`src/rtl/tpu_serial_loader.sv`:
```
// rtl/tpu_serial_loader.sv - deserializes two 1-bit operand streams into N x N matrices
// and hands them to the systolic core through a valid/ready handshake.
module tpu_serial_loader #(
  parameter int D_W = 8,
  parameter int N   = 2
) (
  input  logic                          clk,
  input  logic                          rst_n,
  input  logic                          data_in_x,
  input  logic                          data_in_y,
  input  logic                          load_en,
  input  logic                          init,
  output logic [N*N*D_W-1:0]            mat_x_flat,
  output logic [N*N*D_W-1:0]            mat_y_flat,
  output logic                          out_valid,
  input  logic                          out_ready,
  output logic [$clog2(N*N+1)-1:0]      elem_cnt,
  output logic                          busy
);

  localparam int NE = N * N;
  localparam int MW = NE * D_W;
  localparam int EW = $clog2(NE + 1);
  localparam int BW = (D_W > 1) ? $clog2(D_W) : 1;
  localparam logic [BW-1:0] LAST_BIT  = BW'(D_W - 1);
  localparam logic [EW-1:0] LAST_ELEM = EW'(NE - 1);

  typedef enum logic [1:0] {IDLE, SHIFT, FULL} state_t;

  state_t          state_q, state_d;
  logic [BW-1:0]   bit_cnt_q, bit_cnt_d;
  logic [EW-1:0]   elem_cnt_d;
  logic [D_W-1:0]  sr_x_q, sr_x_d, sr_y_q, sr_y_d;
  logic [D_W-1:0]  word_x, word_y;
  logic [MW-1:0]   mat_x_d, mat_y_d;
  logic            out_valid_d;

  // Word as it stands once the current bit is shifted in.
  assign word_x = {sr_x_q[D_W-2:0], data_in_x};
  assign word_y = {sr_y_q[D_W-2:0], data_in_y};

  always_ff @(posedge clk or negedge rst_n) begin
    if (!rst_n) begin
      state_q    <= IDLE;
      bit_cnt_q  <= '0;
      elem_cnt   <= '0;
      sr_x_q     <= '0;
      sr_y_q     <= '0;
      mat_x_flat <= '0;
      mat_y_flat <= '0;
      out_valid  <= 1'b0;
      busy       <= 1'b0;
    end else begin
      state_q    <= state_d;
      bit_cnt_q  <= bit_cnt_d;
      elem_cnt   <= elem_cnt_d;
      sr_x_q     <= sr_x_d;
      sr_y_q     <= sr_y_d;
      mat_x_flat <= mat_x_d;
      mat_y_flat <= mat_y_d;
      out_valid  <= out_valid_d;
      busy       <= (state_d == SHIFT);
    end
  end

  always_comb begin
    state_d     = state_q;
    bit_cnt_d   = bit_cnt_q;
    elem_cnt_d  = elem_cnt;
    sr_x_d      = sr_x_q;
    sr_y_d      = sr_y_q;
    mat_x_d     = mat_x_flat;
    mat_y_d     = mat_y_flat;
    out_valid_d = out_valid;

    if (init) begin
      state_d     = IDLE;
      bit_cnt_d   = '0;
      elem_cnt_d  = '0;
      sr_x_d      = '0;
      sr_y_d      = '0;
      mat_x_d     = '0;
      mat_y_d     = '0;
      out_valid_d = 1'b0;
    end else begin
      case (state_q)
        IDLE: begin
          if (load_en) begin
            sr_x_d    = {{(D_W-1){1'b0}}, data_in_x};
            sr_y_d    = {{(D_W-1){1'b0}}, data_in_y};
            bit_cnt_d = BW'(1);
            state_d   = SHIFT;
          end
        end
        SHIFT: begin
          if (load_en) begin
            sr_x_d = word_x;
            sr_y_d = word_y;
            if (bit_cnt_q == LAST_BIT) begin
              bit_cnt_d  = '0;
              elem_cnt_d = elem_cnt + EW'(1);
              for (int e = 0; e < NE; e++) begin
                if (EW'(e) == elem_cnt) begin
                  mat_x_d[e*D_W +: D_W] = word_x;
                  mat_y_d[e*D_W +: D_W] = word_y;
                end
              end
              if (elem_cnt == LAST_ELEM) begin
                state_d     = FULL;
                out_valid_d = 1'b1;
              end
            end else begin
              bit_cnt_d = bit_cnt_q + BW'(1);
            end
          end
        end
        FULL: begin
          // Serial input is dropped here; matrices stay frozen until accepted.
          if (out_valid && out_ready) begin
            state_d     = IDLE;
            bit_cnt_d   = '0;
            elem_cnt_d  = '0;
            out_valid_d = 1'b0;
          end
        end
        default: state_d = IDLE;
      endcase
    end
  end

endmodule

```
`config.mk`:
```
export PLATFORM = asap7
export DESIGN_NAME = tpu_serial_loader
export DESIGN_NICKNAME = d
export VERILOG_FILES = /design/src/rtl/tpu_serial_loader.sv
export SDC_FILE = /design/constraint.sdc
export NUM_CORES = 1
export LEC_CHECK = 0
export BUFFER_PORTS_ARGS = -buffer_cell BUFx2_ASAP7_75t_R
export CORE_ASPECT_RATIO = 1.5
export CORE_UTILIZATION = 40
export CORNER = WC
export CTS_CLUSTER_DIAMETER = 10
export DETAILED_ROUTE_END_ITERATION = 10
export PLACE_DENSITY = 0.6
export SLEW_MARGIN = 0
export SYNTH_ARGS = -nofsm -noshare
export SYNTH_HDL_FRONTEND = slang
export SYNTH_SLANG_ARGS = --single-unit
```
`constraint.sdc`:
```
# times in ps, capacitances in fF
create_clock -name clk -period 410 [get_ports clk]
set_input_delay 20.5 -clock clk [delete_from_list [all_inputs] [get_ports clk]]
set_output_delay 20.5 -clock clk [all_outputs]
set_load 2 [all_outputs]
```
==> metrics.csv <==
stage,metric,value,unit
clock_network,cts_max_path_buffers,2,
pwr,power,0.256,mW
finish,final_core_util,0.462,
synth,synth-xor-area-share,0,
critical_path,cpMostUsedCell,OR4x1,
finish,finalNetCount,599,
floorplanning,design.core.area,164,um^2
pwr,internal_power,0.167,mW
global_routing,track_usage,0.0731,
synth,yosysUniqueCellTypes,26,
detailed_routing,vias,4402,
detailed_routing,drt_pass1_iterations,4,
timing,final_hold_viol_count,0,
placement,io_buffers,75,
critical_path,start_kind,flip-flop,
detailed_routing,drc,0,
run_status,outcome,completed,
floorplanning,die_y,17.8,um
timing,grt_setup_unrepaired,false,
synth,avgSynthCellArea,0.138,um^2
detailed_routing,drt-initial-drc-count,171,
clock_network,cts.clk_slew.worst_paths,40,ps
clock_network,clock-root-buffer,BUFx4,
placement,pre_cts_ws,15.9,ps
pwr,ir_drop,0.00139,V
timing,finalSetupTns,0,ps
synth,synthTopCellsByArea,"DFFASRHQNx1, OA211x2, BUFx3, NAND2x1, INVx1",
critical_path,cpMaxStageDelayCell,DFFASRHQNx1,
hold_path,min_path_type,input pin to asynchronous set/reset pin,
timing,postLayoutSetupSlackWorst,7.17,ps
timing,slew_viol_final,0,
timing,fmax,2480,MHz
pwr,power_frac_comb,0.111,
synth,yosysWarnings,1,
synth,synth_top_area_share,0.497,
critical_path,cp_num_buf_inv,1,
pwr,powerDensity,3380,nW/um^2
finish,syn2layout_area_growth,14.1,%
detailed_routing,drt_wl_total,1.32,mm
job,max_cap_violations,0,
critical_path,cp_top_family,simple AND/OR/NAND/NOR gates,
synth,synthSimpleGateAreaFrac,0.143,
global_routing,grt_pass1_wl,2.07,mm
floorplanning,pin_count,76,
critical_path,crit_type,flip-flop to flip-flop,
floorplanning,initial_core_util,0.405,
pwr,sequentialPowerShare,0.433,
timing,worst_pin_slew,119,ps
global_routing,grt_pass1_vias,4005,
finish,multiInputGateArea,21.7,um^2
critical_path,rr_endpoint,mat_x_flat[18],
finish,diodes,0,
critical_path,cpPeakStageDelay,100,ps
critical_path,reg2reg_slack,7,ps
timing,finalSetupViolCount,0,
timing,maxSlewHeadroom,0.627,
critical_path,r2r_cells,5,
detailed_routing,antenna_left,0,
detailed_routing,vias_per_cell,6.17,
critical_path,path_cells,"OR4x1, OR4x1, BUFx6f, NAND2x1, OA211x2",
finish,n_fill_cell,875,
critical_path,end_kind,flip-flop,
synth,synthAdderAreaFrac,0,
synth,synth-seq-area-share,0.497,
synth,synth_comb_area_leader,compound AO/OA/AOI/OAI gates,
timing,skew,6.65,ps
synth,syn-cell-area,66.4,um^2
clock_network,insertion_delay,93,ps
global_routing,grt_overflow,0,
pwr,pwr-share-clk,0.455,
global_routing,grt_max_degree,69,
timing,holdWs,6.78,ps
floorplanning,fp.dieW,12.5,um
pwr,switching_share,0.344,
floorplanning,rows,58,
clock_network,cts-htree-levels,3,
timing,min_period,403,ps
placement,routabilityCongestion,0.539,
floorplanning,die-area,223,um^2
timing,finalCritPeriodShare,0.983,
clock_network,clock_sinks,87,
placement,dp_hpwl,960,um
clock_network,tritoncts,done,
finish,ff_latch_area,33.0,um^2
clock_network,cts_buffers,9,
detailed_routing,wl_per_cell,1.86,um
critical_path,worstPathArrival,471,ps
synth,synth_top_area_cell,DFFASRHQNx1,
pwr,p_sw,0.0879,mW
synth,synth-compound-area-share,0.183,
pwr,leakage,865,nW
critical_path,cp.required,478,ps
critical_path,reg2reg_from,bit_cnt_q[2],
synth,synth-seq-cells,87,
critical_path,path_max_fanout,30,
synth,syn_inst,480,
finish,drive_gt1_frac,0.343,
==> metrics by stage <==
stage / instances / area (um^2)
floorplan: 566 / 70.4
global placement: 688 / 73.3
detailed placement: 688 / 73.3
CTS: 712 / 75.7
global route: 713 / 75.8
finish: 713 / 75.8
==> final cells by class <==
cell class / count / area share
Clock buffer: 12 / 0.0177
Clock inverter: 4 / 0.00462
Multi-Input combinational cell: 212 / 0.286
Sequential cell: 87 / 0.435
Tap cell: 116 / 0.0446
Tie cell: 87 / 0.0502
Inverter: 90 / 0.0525
Timing Repair Buffer: 105 / 0.109
==> kinds of logic (layout without fill, tap and decap cells) <==
group	after synthesis	in the layout
AOI/OAI and AO/OA	110	110
buffers and inverters	180	211
DFF	87	87
other	1	87
and+or+nand+nor	102	102
==> worst register-to-register path: cells and delay by family, from the launching register on <==
family	cells	stage delay, ps
buf+inv	1	45
simple gates	3	192
flops	1	100
compound gates	1	41
==> placed cells by master, fill, tap and decap left out, types with 2 or more instances in the layout <==
master	n
BUFx2	97
INVx1	87
DFFASRHQNx1	87
TIEHIx1	87
OA211x2	61
NAND2x1	48
AO21x1	28
AND3x1	10
BUFx4	10
NOR2x1	9
AND2x2	9
AND4x1	8
OAI22x1	8
BUFx6f	7
OR4x1	6
OA21x2	6
OR3x1	6
AO32x1	5
INVx2	3
OR2x2	2
BUFx8	2
INVx4	2
==> repair_timing <==
action	CTS	global route
setup endpoints to repair	0	2
hold buffers	8	1
setup buffers	0	0
endpoints found under the hold margin	64	1
==> cells in the mapped netlist, drive strengths merged <==
cell type   n
AND4        8
INV        90
OAI21       1
NOR2        9
AND5        1
NAND2      49
OR3         6
AND3       10
OR2         2
OA21        6
OAI22       8
TIEHI       1
DFFASRHQN  87
OR4         6
NAND3       1
OA211      61
BUF        90
AND2       10
AO32        5
AO21       28
AOI21       1
==> metal layers <==
| layer | GRT usage | vias to the layer above | wire length [um] |
|---|---|---|---|
| M7 | 0 | - | 0 |
| M6 | 0 | 0 | 0 |
| M5 | 0.0237 | 0 | 47 |
| M4 | 0.0173 | 61 | 104 |
| M3 | 0.153 | 243 | 695 |
| M2 | 0.164 | 2462 | 476 |
| M1 | - | 1636 | - |
==> registers in the layout, indices dropped and copies added, names as in the netlist <==
| register | count |
|---|---|
| sr_x_q | 7 |
| mat_y_flat | 32 |
| sr_y_q | 7 |
| mat_x_flat | 32 |
| out_valid | 1 |
| busy | 1 |
| state_q | 1 |
| bit_cnt_q | 3 |
| elem_cnt | 3 |
==> worst max path at each step <==
stage                       startpoint              to  cells past startpoint
final                     bit_cnt_q[2]  mat_x_flat[18]                      5
after global placement    bit_cnt_q[2]  mat_x_flat[19]                      5
after global routing      bit_cnt_q[1]  mat_x_flat[20]                      5
after CTS                 bit_cnt_q[0]  mat_x_flat[25]                      6
after detailed placement  bit_cnt_q[2]  mat_x_flat[17]                      5
after floorplan           bit_cnt_q[0]  mat_x_flat[18]                      6
==> power groups by stage <==
stage               Sequential [mW]  Combinational [mW]  Clock, mW
floorplan                     0.115              0.0185          0
global placement              0.114              0.0266          0
detailed placement            0.114              0.0270          0
CTS                           0.111              0.0282      0.118
global route                  0.111              0.0305      0.123
finish                        0.111              0.0285      0.116
Power figures use the tool's default switching activity.
